===== src/rtl/rtc_bus_pkg.sv =====
// Shared definitions for the RTC multiplexed address/data bus sequencers.
// Holds the write FSM state encodings, bus width, control vector layout and
// the Moore output decode used by rtc_write_cycle.
package rtc_bus_pkg;

    localparam int unsigned BUS_W = 8;

    typedef enum logic [2:0] {
        W0    = 3'b000,
        W1    = 3'b001,
        W2    = 3'b010,
        W3    = 3'b011,
        W4    = 3'b100,
        W5    = 3'b101,
        W6    = 3'b110,
        W_BAD = 3'b111
    } wr_state_e;

    // Pad control vector, ordered {AD, CS, RD, WR, TS, ad_mux}
    typedef struct packed {
        logic ad;
        logic cs;
        logic rd;
        logic wr;
        logic ts;
        logic ad_mux;
    } bus_ctl_t;

    localparam bus_ctl_t IDLE_CTL = 6'b111100;

    // Moore decode of the pad controls from the state register
    function automatic bus_ctl_t decode_ctl(input wr_state_e s);
        bus_ctl_t c;
        case (s)
            W1, W3:  c = 6'b011110;
            W2:      c = 6'b001010;
            W4, W6:  c = 6'b111111;
            W5:      c = 6'b101011;
            default: c = IDLE_CTL;
        endcase
        return c;
    endfunction

endpackage


===== src/rtl/rtc_write_timer.sv =====
// Phase timer for the RTC write sequencer.
// Down-counter: load presets the count, otherwise it decrements toward zero
// and holds there. done is high while the count reads zero.
// Ports: clk, rst (async active-low), load, load_val[CNT_W-1:0], done.
module rtc_write_timer #(
    parameter int unsigned CNT_W = 4
) (
    input  logic             clk,
    input  logic             rst,
    input  logic             load,
    input  logic [CNT_W-1:0] load_val,
    output logic             done
);

    logic [CNT_W-1:0] cnt_q;
    logic [CNT_W-1:0] cnt_d;

    // Next count: load wins, else decrement until zero
    always_comb begin
        cnt_d = cnt_q;
        if (load) begin
            cnt_d = load_val;
        end else if (cnt_q != '0) begin
            cnt_d = cnt_q - CNT_W'(1);
        end
    end

    always_ff @(posedge clk or negedge rst) begin
        if (!rst) begin
            cnt_q <= '0;
        end else begin
            cnt_q <= cnt_d;
        end
    end

    assign done = (cnt_q == '0);

endmodule


===== src/rtl/rtc_write_cycle.sv =====
// Write-cycle sequencer for the RTC multiplexed address/data bus.
// On an accepted start it runs address setup/strobe/hold, data setup/strobe
// and a one-cycle done state, driving timed active-low CS/WR strobes.
// Ports:
//   clk, rst (async active-low)
//   in              start request, sampled only in W0
//   addr_in/data_in captured when the start is accepted
//   bus_out         pad data, ad_mux ? data_q : addr_q
//   AD, CS, RD, WR  bus controls (CS/WR/RD active low, RD tied high)
//   TS              tri-state driver enable
//   ad_mux          bus_out source select
//   write_end       one-cycle completion pulse
//   state           current FSM state (debug)
//   overrun         only with WR_OVERRUN_EN: start seen while busy (registered)
// Optional feature macro: WR_OVERRUN_EN.
module rtc_write_cycle
    import rtc_bus_pkg::*;
#(
    parameter int unsigned T_SETUP  = 2,
    parameter int unsigned T_STROBE = 4,
    parameter int unsigned T_TURN   = 3,
    parameter int unsigned CNT_W    = 4
) (
    input  logic             clk,
    input  logic             rst,
    input  logic             in,
    input  logic [BUS_W-1:0] addr_in,
    input  logic [BUS_W-1:0] data_in,
    output logic [BUS_W-1:0] bus_out,
    output logic             AD,
    output logic             CS,
    output logic             RD,
    output logic             WR,
    output logic             TS,
    output logic             ad_mux,
    output logic             write_end,
`ifdef WR_OVERRUN_EN
    output logic             overrun,
`endif
    output logic [2:0]       state
);

    localparam logic [CNT_W-1:0] LD_SETUP  = CNT_W'(T_SETUP - 1);
    localparam logic [CNT_W-1:0] LD_STROBE = CNT_W'(T_STROBE - 1);
    localparam logic [CNT_W-1:0] LD_TURN   = CNT_W'(T_TURN - 1);

    wr_state_e        state_q;
    wr_state_e        state_d;
    logic [BUS_W-1:0] addr_q;
    logic [BUS_W-1:0] addr_d;
    logic [BUS_W-1:0] data_q;
    logic [BUS_W-1:0] data_d;
    logic             tmr_load;
    logic [CNT_W-1:0] tmr_val;
    logic             tmr_done;
    bus_ctl_t         ctl;

    rtc_write_timer #(
        .CNT_W(CNT_W)
    ) u_timer (
        .clk     (clk),
        .rst     (rst),
        .load    (tmr_load),
        .load_val(tmr_val),
        .done    (tmr_done)
    );

    // Next-state, timer load and capture; each timed state lasts N cycles
    always_comb begin
        state_d  = state_q;
        addr_d   = addr_q;
        data_d   = data_q;
        tmr_load = 1'b0;
        tmr_val  = '0;
        case (state_q)
            W0: begin
                if (in) begin
                    addr_d   = addr_in;
                    data_d   = data_in;
                    tmr_load = 1'b1;
                    tmr_val  = LD_SETUP;
                    state_d  = W1;
                end
            end
            W1: begin
                if (tmr_done) begin
                    tmr_load = 1'b1;
                    tmr_val  = LD_STROBE;
                    state_d  = W2;
                end
            end
            W2: begin
                if (tmr_done) begin
                    tmr_load = 1'b1;
                    tmr_val  = LD_TURN;
                    state_d  = W3;
                end
            end
            W3: begin
                if (tmr_done) begin
                    tmr_load = 1'b1;
                    tmr_val  = LD_SETUP;
                    state_d  = W4;
                end
            end
            W4: begin
                if (tmr_done) begin
                    tmr_load = 1'b1;
                    tmr_val  = LD_STROBE;
                    state_d  = W5;
                end
            end
            W5: begin
                if (tmr_done) begin
                    state_d = W6;
                end
            end
            W6:      state_d = W0;
            default: state_d = W0;
        endcase
    end

    always_ff @(posedge clk or negedge rst) begin
        if (!rst) begin
            state_q <= W0;
            addr_q  <= '0;
            data_q  <= '0;
        end else begin
            state_q <= state_d;
            addr_q  <= addr_d;
            data_q  <= data_d;
        end
    end

    // Outputs decode from the state register only
    assign ctl                            = decode_ctl(state_q);
    assign {AD, CS, RD, WR, TS, ad_mux}   = ctl;
    assign write_end                      = (state_q == W6);
    assign state                          = state_q;
    assign bus_out                        = ctl.ad_mux ? data_q : addr_q;

`ifdef WR_OVERRUN_EN
    logic overrun_q;

    // Flag a start request that arrives while a write is in flight
    always_ff @(posedge clk or negedge rst) begin
        if (!rst) begin
            overrun_q <= 1'b0;
        end else begin
            overrun_q <= in && (state_q inside {W1, W2, W3, W4, W5, W6});
        end
    end

    assign overrun = overrun_q;
`endif

endmodule


===== config.mk =====
export PLATFORM = asap7
export DESIGN_NAME = rtc_write_cycle
export DESIGN_NICKNAME = d
export VERILOG_FILES = /design/src/rtl/rtc_bus_pkg.sv /design/src/rtl/rtc_write_timer.sv /design/src/rtl/rtc_write_cycle.sv
export SDC_FILE = /design/constraint.sdc
export NUM_CORES = 1
export LEC_CHECK = 0
export ABC_CLOCK_PERIOD_IN_PS = 130
export BUFFER_PORTS_ARGS = -buffer_cell BUFx2_ASAP7_75t_R
export CORE_MARGIN = 1
export CORE_UTILIZATION = 45
export CORNER = BC
export DETAILED_ROUTE_END_ITERATION = 8
export PLACE_DENSITY = 0.73
export SLEW_MARGIN = 5
export SYNTH_ARGS = -nofsm -noshare
export SYNTH_HDL_FRONTEND = slang
export SYNTH_SLANG_ARGS = --single-unit
export TNS_END_PERCENT = 50

===== constraint.sdc =====
# times in ps, capacitances in fF
create_clock -name clk -period 130 [get_ports clk]
set_input_delay 6.5 -clock clk [delete_from_list [all_inputs] [get_ports clk]]
set_output_delay 6.5 -clock clk [all_outputs]
set_load 2 [all_outputs]

==> impl_metrics.csv, run 1 <==
group,metric,value,unit
timing,holdWs,2.061,ps
cells_and_area,final_cells,290,
cts,clock_path_buffers,2,
power_and_ir_drop,sequentialPowerShare,0.274,
power_and_ir_drop,p_int,1.248,mW
place,dp_hpwl,285.8,um
floorplan,die_x,8.492,um
cts,clock_latency,35,ps
cts,root_buffer,"BUFx2",
logic_synthesis,synth_seq_cells,23,
place,gp_congestion,0.5283,
timing,drv_slew,0,
place,dp.cells,235,
drt,drtIter0Drc,12,
global_routing,track_usage,0.07979,
critical_path,required,124,ps
cells_and_area,diodes,0,
power_and_ir_drop,swShare,0.3649,
floorplan,fp-row-count,23,
logic_synthesis,yosys_warnings,1,
cells_and_area,area_delta_synth_final,59.03,%
critical_path,critical_path_buf_inv_count,4,
timing,slew_headroom,0.7560,
critical_path,max_stage_delay,52,ps
timing,rsz0062_at_grt,"yes",
timing,max_freq,5596,MHz
place,portBuffers,35,
floorplan,dieArea,72.11,um^2
global_routing,grt_pass1_wl,711,um
timing,hold_viol,0,
cells_and_area,nets,264,
logic_synthesis,ys_seq_area_frac,0.4596,
place,place_area,24.35,um^2
cells_and_area,post_route_cells_drive_above_1_share,0.5902,
cts,cts_buffers,3,
critical_path,worst_setup_path_start_kind,"flip-flop",
logic_synthesis,syn_inst,126,
floorplan,die_y,8.492,um
global_routing,grt_pass1_vias,1604,
critical_path,crit_chain,"BUFx6f -> INVx2 -> AO21x1 -> BUFx6f -> AOI21x1 -> BUFx3",
drt,vias,1658,
job,max-cap-violations,0,
drt,drcViolationCount,0,
power_and_ir_drop,switching_power,0.7172,mW
timing,fin_skew,2.119,ps
power_and_ir_drop,p_comb_frac,0.640,
cts,path_clk_slew,30,ps
drt,wl,454,um
logic_synthesis,syn_area,18.97,um^2
run_status,outcome,"finished, violations left",
cts,cts_tree,"built",
global_routing,overflow,0,
floorplan,fp.coreArea,39.91,um^2
power_and_ir_drop,p_clk_frac,0.086,
drt,firstDrtPassIters,2,
floorplan,io_pins,37,
floorplan,start_util,0.4754,
cells_and_area,most-common-layout-cells,"BUFx2 (57), BUFx3 (35), TIEHIx1 (24), DFFASRHQNx1 (23), BUFx6f (14)",
critical_path,end_kind,"primary output",
critical_path,worstPathMaxFanout,7,
power_and_ir_drop,ir_drop,0.01985,V
cts,cts.sinks,23,
logic_synthesis,ys_types,27,
critical_path,critical_path_arrival,172,ps
drt,drt-vias-per-instance,5.717,
power_and_ir_drop,p_per_area,65150,nW/um^2
cells_and_area,mostFrequentLayoutCell,"BUFx2",
power_and_ir_drop,power_leakage,17.49,nW
worst_hold_path,min_path_type,"input pin to flip-flop",
critical_path,cpMostUsedCell,"BUFx6f",
logic_synthesis,avgSynthCellArea,0.1505,um^2
timing,period_minus_slack,178.7,ps
cts,cts-htree-levels,1,
timing,worstMarginPinSlew,78.07,ps
power_and_ir_drop,power,1.965,mW
run_status,violations,"negative setup slack",
timing,finalCritPeriodShare,1.375,
critical_path,crit_slowest_cell,"DFFASRHQNx1",
drt,antenna_left,0,
cells_and_area,design_area,30.17,um^2
drt,wl_per_cell,1.566,um
critical_path,crit_family,"buffers and inverters",
timing,finalSetupViolCount,39,
critical_path,critPathKind,"flip-flop to primary output",
timing,timing.final.ws_setup,-48.70,ps
global_routing,grt_max_degree,24,
==> through the flow <==
stage / setup TNS (ps) / setup slack (ps) / util
final: -1197 / -48.70 / 0.7559
after global routing: -1319 / -52.82 / 0.7559
after CTS: -1130 / -50.14 / 0.7216
after detailed placement: -279.7 / -9.794 / 0.6102
after global placement: -257.0 / -9.216 / 0.6102
after floorplan: -253.5 / -15.18 / -
==> what timing repair did <==
item                                   4_1_cts  5_1_grt
endpoints found under the hold margin       41        0
cloned                                       3        2
pin swaps                                   10        3
gates resized for setup                     35       15
setup buffers                                5        5
hold buffers                                36        0
setup endpoints to repair                   39       40
==> per-layer routing <==
layer,vias up,wire [um],track usage
M3,100,244,0.1745
M5,0,18,0.02750
M2,896,153,0.1629
M4,22,38,0.02263
M6,0,0,0
M7,-,0,0
M1,640,-,-
==> synthesized netlist by cell type <==
library cell   n  area (um^2)
OR4x1          1       0.1021
BUFx6f         2       0.2916
NOR2x1        18        1.575
AO221x1        1       0.1458
BUFx2          7       0.5103
OA211x2        8       0.9331
OR3x1          1      0.08748
OR2x2          1      0.08748
BUFx4f         1       0.1166
BUFx3          2       0.1750
AO21x2        12        1.225
MAJx2          1       0.1312
BUFx12f        2       0.5249
AND3x1         6       0.5249
XOR2x2         1       0.1604
NAND2x1        4       0.3499
AOI211x1       1       0.1750
INVx2          1      0.05832
AND4x1         4       0.4082
DFFASRHQNx1   23        8.719
OA31x2         1       0.2187
OA21x2         1       0.1021
TIEHIx1        1      0.04374
AO21x1         9       0.7873
AOI21x1       10        1.166
INVx1          6       0.2624
AND2x2         1      0.08748
==> power groups by stage <==
stage	registers [mW]	logic [mW]	clock network, mW
2_1_floorplan	0.529	0.768	0
3_3_place_gp	0.536	0.977	0
3_5_place_dp	0.539	0.989	0
4_1_cts	0.529	1.15	0.168
5_1_grt	0.546	1.30	0.174
6_report	0.539	1.26	0.168
==> path summary, 6_finish.rpt <==
kind	to	cells past startpoint	slack [ps]	from
setup / recovery	bus_out[4]	6	-49	state[1]
hold / removal	data_q[0]	4	2	data_in[0]
setup reg to reg	addr_q[3]	5	-31	state[0]
hold reg to reg	data_q[1]	2	53	data_q[1]
max in group asynchronous	data_q[2]	4	99	rst
min in group asynchronous	data_q[4]	4	11	rst
==> flip-flops by register name, summed over array words and instances, names as in the netlist <==
signal	count
state	3
addr_q	8
u_timer.cnt_q	4
data_q	8
==> final cells by class <==
cell class              count  area, um^2
flip-flops and latches     23       8.719
inverters                   7      0.3937
well taps                  46       1.341
multi-input cells          81       8.646
fillers                   193       9.739
tie cells                  24       1.050
clock buffers               4      0.4520
repair buffers            105       9.564
==> logic make-up (layout without fill, tap and decap cells) <==
| family | count (synthesis) | in the layout | synth area share |
|---|---|---|---|
| buffers and inverters | 21 | 116 | 0.1022 |
| other | 1 | 24 | 0.002306 |
| AND/OR/NAND/NOR | 36 | 36 | 0.1699 |
| adder cells (fa/ha/maj) | 1 | 1 | 0.006918 |
| XOR/XNOR | 1 | 1 | 0.008455 |
| flip-flops | 23 | 23 | 0.4596 |
| AO/OA/AOI/OAI | 43 | 43 | 0.2506 |
==> worst register-to-register path, stage delays in order (launching register included) <==
cell and delay (ps):
DFFASRHQNx1 52, BUFx3 18, AND4x2 32, BUFx6f 17, BUFx3 16, AO21x2 16
No activity file was read; power rests on OpenSTA's default activity.
==> inputs of run 2 (changes only) <==
Settings changed: ABC_CLOCK_PERIOD_IN_PS 130 to 170, PLACE_DENSITY 0.73 to 0.7, SLEW_MARGIN 5 to not set, SYNTH_HIERARCHICAL set to 1, SYNTH_MINIMUM_KEEP_SIZE set to 0.
Clock period 130 ps to 170 ps, I/O delays scaled along.
==> impl_metrics.csv, run 2 <==
group,metric,value,unit
cts,cts-htree-levels,1,
logic_synthesis,yosysMostFrequentCell,"DFFASRHQNx1",
timing,period_minus_slack,185.9,ps
power_and_ir_drop,power_leakage,15.93,nW
logic_synthesis,synth_top_area_share,0.4483,
logic_synthesis,syn_inst,133,
critical_path,required,162,ps
power_and_ir_drop,p_per_area,58100,nW/um^2
timing,drv_slew,0,
place,portBuffers,35,
floorplan,io_pins,37,
logic_synthesis,avgSynthCellArea,0.1462,um^2
power_and_ir_drop,power,1.681,mW
floorplan,die_x,8.574,um
logic_synthesis,ys_types,29,
logic_synthesis,async_flop_share,1.000,
cells_and_area,top_regs,"addr_q (8), data_q (8), u_timer/cnt_q (4)",
floorplan,die_y,8.574,um
cts,cts.sinks,23,
logic_synthesis,synth_common_cells,"DFFASRHQNx1 (23), NOR2x1 (17), AO21x2 (14)",
global_routing,grt_max_degree,33,
run_status,violations,"negative setup slack",
critical_path,worstPathMaxFanout,9,
critical_path,end_kind,"primary output",
cts,cts_buffers,3,
cts,root_buffer,"BUFx2",
drt,drt-vias-per-instance,5.533,
floorplan,dieArea,73.51,um^2
logic_synthesis,yosys_warnings,33,
global_routing,overflow,0,
timing,worstMarginPinSlew,74.55,ps
timing,setup_tns,-206.7,ps
floorplan,fp.coreArea,42.34,um^2
critical_path,critical_path_arrival,177,ps
run_status,outcome,"finished, violations left",
cells_and_area,diodes,0,
timing,hold_viol,0,
place,gp_congestion,0.5323,
cells_and_area,most-common-layout-cells,"BUFx2 (59), BUFx3 (26), TIEHIx1 (24), DFFASRHQNx1 (23)",
logic_synthesis,synth_seq_cells,23,
job,max-cap-violations,0,
drt,antenna_left,0,
worst_hold_path,min_path_type,"input pin to async pin",
logic_synthesis,syn_area,19.45,um^2
timing,rsz0062_at_grt,"yes",
drt,wl_per_cell,1.394,um
drt,firstDrtPassIters,2,
critical_path,critPathKind,"flip-flop to primary output",
cells_and_area,post_route_cells_drive_above_1_share,0.5851,
global_routing,track_usage,0.07171,
drt,drcViolationCount,0,
logic_synthesis,synth_area_leader_cell,"DFFASRHQNx1",
cells_and_area,nets,261,
global_routing,grt_pass1_vias,1666,
logic_synthesis,synth_area_leaders,"DFFASRHQNx1 (45%), NOR2x1 (7.6%), AO21x2 (7.3%), AO21x1 (4.9%), AOI21x1 (4.8%)",
critical_path,worst_setup_path_start_kind,"flip-flop",
drt,drtIter0Drc,23,
cells_and_area,area_delta_synth_final,48.80,%
timing,slew_headroom,0.7670,
place,dp_hpwl,287.1,um
cells_and_area,mostFrequentLayoutCell,"BUFx2",
cells_and_area,final_util,0.6835,
global_routing,grt_pass1_wl,704,um
cts,cts_tree,"built",
power_and_ir_drop,ir_drop,0.01140,V
floorplan,start_util,0.4594,
drt,wl,403,um
timing,finalSetupViolCount,16,
cts,clock_latency,35,ps
timing,timing.final.ws_setup,-15.93,ps
cts,clock_path_buffers,2,
drt,vias,1599,
place,place_area,24.80,um^2
logic_synthesis,synth_ff_type,"DFFASRHQNx1",
place,dpl_worst_slack,-6.172,ps
timing,max_freq,5378,MHz
timing,finalCritPeriodShare,1.094,
cts,path_clk_slew,28,ps
timing,fin_skew,2.554,ps
cells_and_area,design_area,28.94,um^2
floorplan,fp-row-count,24,
logic_synthesis,ys_seq_area_frac,0.4483,
## run 2: path summary, 6_finish.rpt
kind / from / end / slack (ps) / depth (start not counted)
setup / recovery: state[1] / bus_out[6] / -16 / 7
min in group clk: in / state[0] / 4 / 3
setup reg to reg: state[2] / u_timer/cnt_q[2] / -14 / 7
hold reg to reg: data_q[2] / data_q[2] / 55 / 2
max in group asynchronous: rst / data_q[5] / 151 / 3
hold / removal: rst / state[1] / 2 / 3
## run 2: power breakdown
group	switching [mW]	leakage, nW	internal, mW	total [mW]
Clock	0.0626	0.359	0.0640	0.127
Combinational	0.482	12.9	0.647	1.13
Sequential	0.0781	2.63	0.348	0.426
## run 2: metrics by stage
step                      std cells  hold WS (ps)
after floorplan                 156        -8.404
after global placement          246         20.78
after detailed placement        246         21.26
after CTS                       288         1.756
after global routing            289         3.198
final                           289         2.171
## run 2: timing repair
action,in CTS,in global routing
hold buffers,34,0
setup endpoints to repair,15,30
pin swaps,6,1
hold endpoints to repair,39,0
setup buffers,4,1
gates resized for setup,23,5
gates cloned,0,0
## run 2: area by class of cell
type / instances / area [um^2]
inverter: 9 / 0.6415
tie: 26 / 1.137
timing repair buffer: 90 / 7.523
clock buffer: 4 / 0.4520
fill: 228 / 13.40
sequential: 23 / 8.719
multi-input combinational: 89 / 9.069
tap: 48 / 1.400
## run 2: routing by layer
metal / share of wire / wire (um) / vias to the layer above / GRT usage
M7: 0 / 0 / - / 0
M3: 0.51 / 207 / 78 / 0.1532
M4: 0.074 / 30 / 19 / 0.01481
M1: - / - / 635 / -
M6: 0 / 0 / 0 / 0
M5: 0.050 / 20 / 0 / 0.03448
M2: 0.36 / 145 / 867 / 0.1447
## run 2: critical path: stages (launching register included)
cell         delay, ps
DFFASRHQNx1         46
BUFx6f              18
INVx8                5
AO21x2              23
INVx8                8
AND2x2              16
AOI21x1              9
BUFx3               15
## run 2: cells by family after synthesis
family          Yosys count  share of synthesized area
compound gates           46                     0.2504
xor+xnor                  1                   0.008246
buf+inv                  18                    0.08846
flops                    23                     0.4483
other cells               3                   0.006747
simple gates             42                     0.1979
==> inputs of run 3 (changes only) <==
Settings changed: ABC_CLOCK_PERIOD_IN_PS 170 to 215, CTS_BUF_LIST set to BUFx2_ASAP7_75t_R BUFx4_ASAP7_75t_R BUFx8_ASAP7_75t_R, TNS_END_PERCENT 50 to 100.
Clock period 170 ps to 215 ps, I/O delays scaled along.
==> impl_metrics.csv, run 3 (synthesis gave the netlist of run 2 again) <==
group,metric,value,unit
power_and_ir_drop,sequentialPowerShare,0.295,
critical_path,crit_family,"flip-flops",
critical_path,worst_setup_path_start_kind,"flip-flop",
timing,finalCritPeriodShare,0.9663,
timing,rsz0062_at_grt,"no",
cts,root_buffer,"BUFx2",
cells_and_area,design_area,27.05,um^2
power_and_ir_drop,p_comb_frac,0.644,
timing,slew_headroom,0.7452,
cells_and_area,mostFrequentLayoutCell,"BUFx2",
place,place_area,24.19,um^2
global_routing,grt_max_degree,33,
critical_path,critical_path_buf_inv_count,3,
drt,antenna_left,0,
floorplan,die_y,8.574,um
critical_path,critical_path_arrival,197,ps
critical_path,critPathKind,"flip-flop to primary output",
global_routing,grt_pass1_wl,666,um
critical_path,crit_chain,"BUFx3 -> BUFx3 -> OR3x1 -> AND2x2 -> BUFx2",
cts,cts_tree,"built",
timing,holdWs,-0.2844,ps
timing,fin_skew,3.116,ps
global_routing,grt_pass1_vias,1554,
cells_and_area,most-common-layout-cells,"BUFx2 (72), TIEHIx1 (24), DFFASRHQNx1 (23), NOR2x1 (17), AO21x2 (15)",
cts,cts-htree-levels,1,
cells_and_area,diodes,0,
cts,cts_buffers,3,
cts,cts.sinks,23,
power_and_ir_drop,p_per_area,43450,nW/um^2
timing,worstMarginPinSlew,81.53,ps
place,dp_hpwl,280,um
worst_hold_path,min_path_type,"input pin to async pin",
power_and_ir_drop,power_leakage,13.46,nW
drt,drtIter0Drc,15,
critical_path,max_stage_delay,68,ps
critical_path,required,204,ps
floorplan,fp-row-count,24,
drt,wl_per_cell,1.419,um
floorplan,dieArea,73.51,um^2
cells_and_area,area_delta_synth_final,39.05,%
drt,wl,396,um
place,gp_congestion,0.5477,
drt,vias,1592,
job,max-cap-violations,0,
place,portBuffers,35,
power_and_ir_drop,switching_power,0.4717,mW
drt,route.m3.wl,192,um
critical_path,cpMostUsedCell,"BUFx3",
global_routing,track_usage,0.06823,
power_and_ir_drop,p_int,0.7034,mW
cells_and_area,top_regs,"addr_q (8), data_q (8), u_timer/cnt_q (4)",
floorplan,io_pins,37,
timing,hold_viol,1,
cts,clock_latency,36,ps
timing,drv_slew,0,
power_and_ir_drop,power,1.175,mW
run_status,outcome,"finished, violations left",
cells_and_area,nFillCells,231,
cells_and_area,nets,251,
critical_path,end_kind,"primary output",
critical_path,crit_slowest_cell,"DFFASRHQNx1",
global_routing,overflow,0,
cells_and_area,seqCellArea,8.719,um^2
power_and_ir_drop,ir_drop,0.007164,V
drt,m4WireLength,39,um
cts,clock_path_buffers,2,
drt,drt-vias-per-instance,5.706,
cells_and_area,multi_input_area,8.894,um^2
timing,period_minus_slack,207.7,ps
floorplan,fp.coreArea,42.34,um^2
timing,setup_tns,0,ps
cts,path_clk_slew,29,ps
place,dpl_worst_slack,16.47,ps
drt,firstDrtPassIters,2,
power_and_ir_drop,p_clk_frac,0.061,
timing,finalSetupViolCount,0,
floorplan,start_util,0.4594,
timing,max_freq,4814,MHz
drt,drcViolationCount,0,
drt,wl_m2,147,um
power_and_ir_drop,swShare,0.4014,
run_status,violations,"negative hold slack",
critical_path,worstPathMaxFanout,6,
timing,timing.final.ws_setup,7.254,ps
floorplan,die_x,8.574,um
cells_and_area,post_route_cells_drive_above_1_share,0.5498,
-- run 3: worst paths after layout --
kind	startpoint	cells past startpoint	endpoint	slack [ps]
max reg2reg	u_timer/cnt_q[3]	6	u_timer/cnt_q[2]	13
min	rst	3	data_q[6]	-0.3
max in group asynchronous	rst	3	addr_q[7]	192
max	state[1]	5	WR	7
min in group clk	in	3	state[0]	4
min reg2reg	data_q[2]	2	data_q[2]	55
-- run 3: power by group through the flow --
| stage | clock, mW | sequential (mW) | combinational, mW |
|---|---|---|---|
| final | 0.0716 | 0.347 | 0.756 |
| after global routing | 0.0766 | 0.352 | 0.785 |
| after CTS | 0.0721 | 0.348 | 0.752 |
| after detailed placement | 0 | 0.353 | 0.737 |
| after global placement | 0 | 0.351 | 0.725 |
| after floorplan | 0 | 0.350 | 0.584 |
-- run 3: area by class of cell --
type,instances,area share
Tie cell,26,0.04205
Sequential cell,23,0.3224
Timing Repair Buffer,80,0.2216
Tap cell,48,0.05175
Clock inverter,1,0.002156
Multi-Input combinational cell,89,0.3288
Clock buffer,3,0.008086
Inverter,9,0.02318
-- run 3: routing by layer --
metal  global-route usage  part of all wire  up-vias
M6                      0                 0        0
M5                0.02816             0.045        0
M4                0.02084             0.098       19
M3                 0.1367              0.48      101
M7                      0                 0        -
M2                 0.1464              0.37      857
M1                      -                 -      615
-- run 3: metrics by stage --
step / std cells / utilization
after floorplan: 156 / -
after global placement: 240 / 0.5713
after detailed placement: 240 / 0.5713
after CTS: 278 / 0.6364
after global routing: 279 / 0.6388
final: 279 / 0.6388
-- run 3: repair_timing --
| action | CTS | global route |
|---|---|---|
| setup buffers | 0 | 1 |
| endpoints found under the setup margin | 0 | 8 |
| resized for setup | 0 | 1 |
| hold buffers | 34 | 0 |
| endpoints found under the hold margin | 39 | 0 |
-- run 3: worst min-delay path, cell delays in order --
cell and delay, ps:
BUFx2 10, BUFx2 11, BUFx2 33
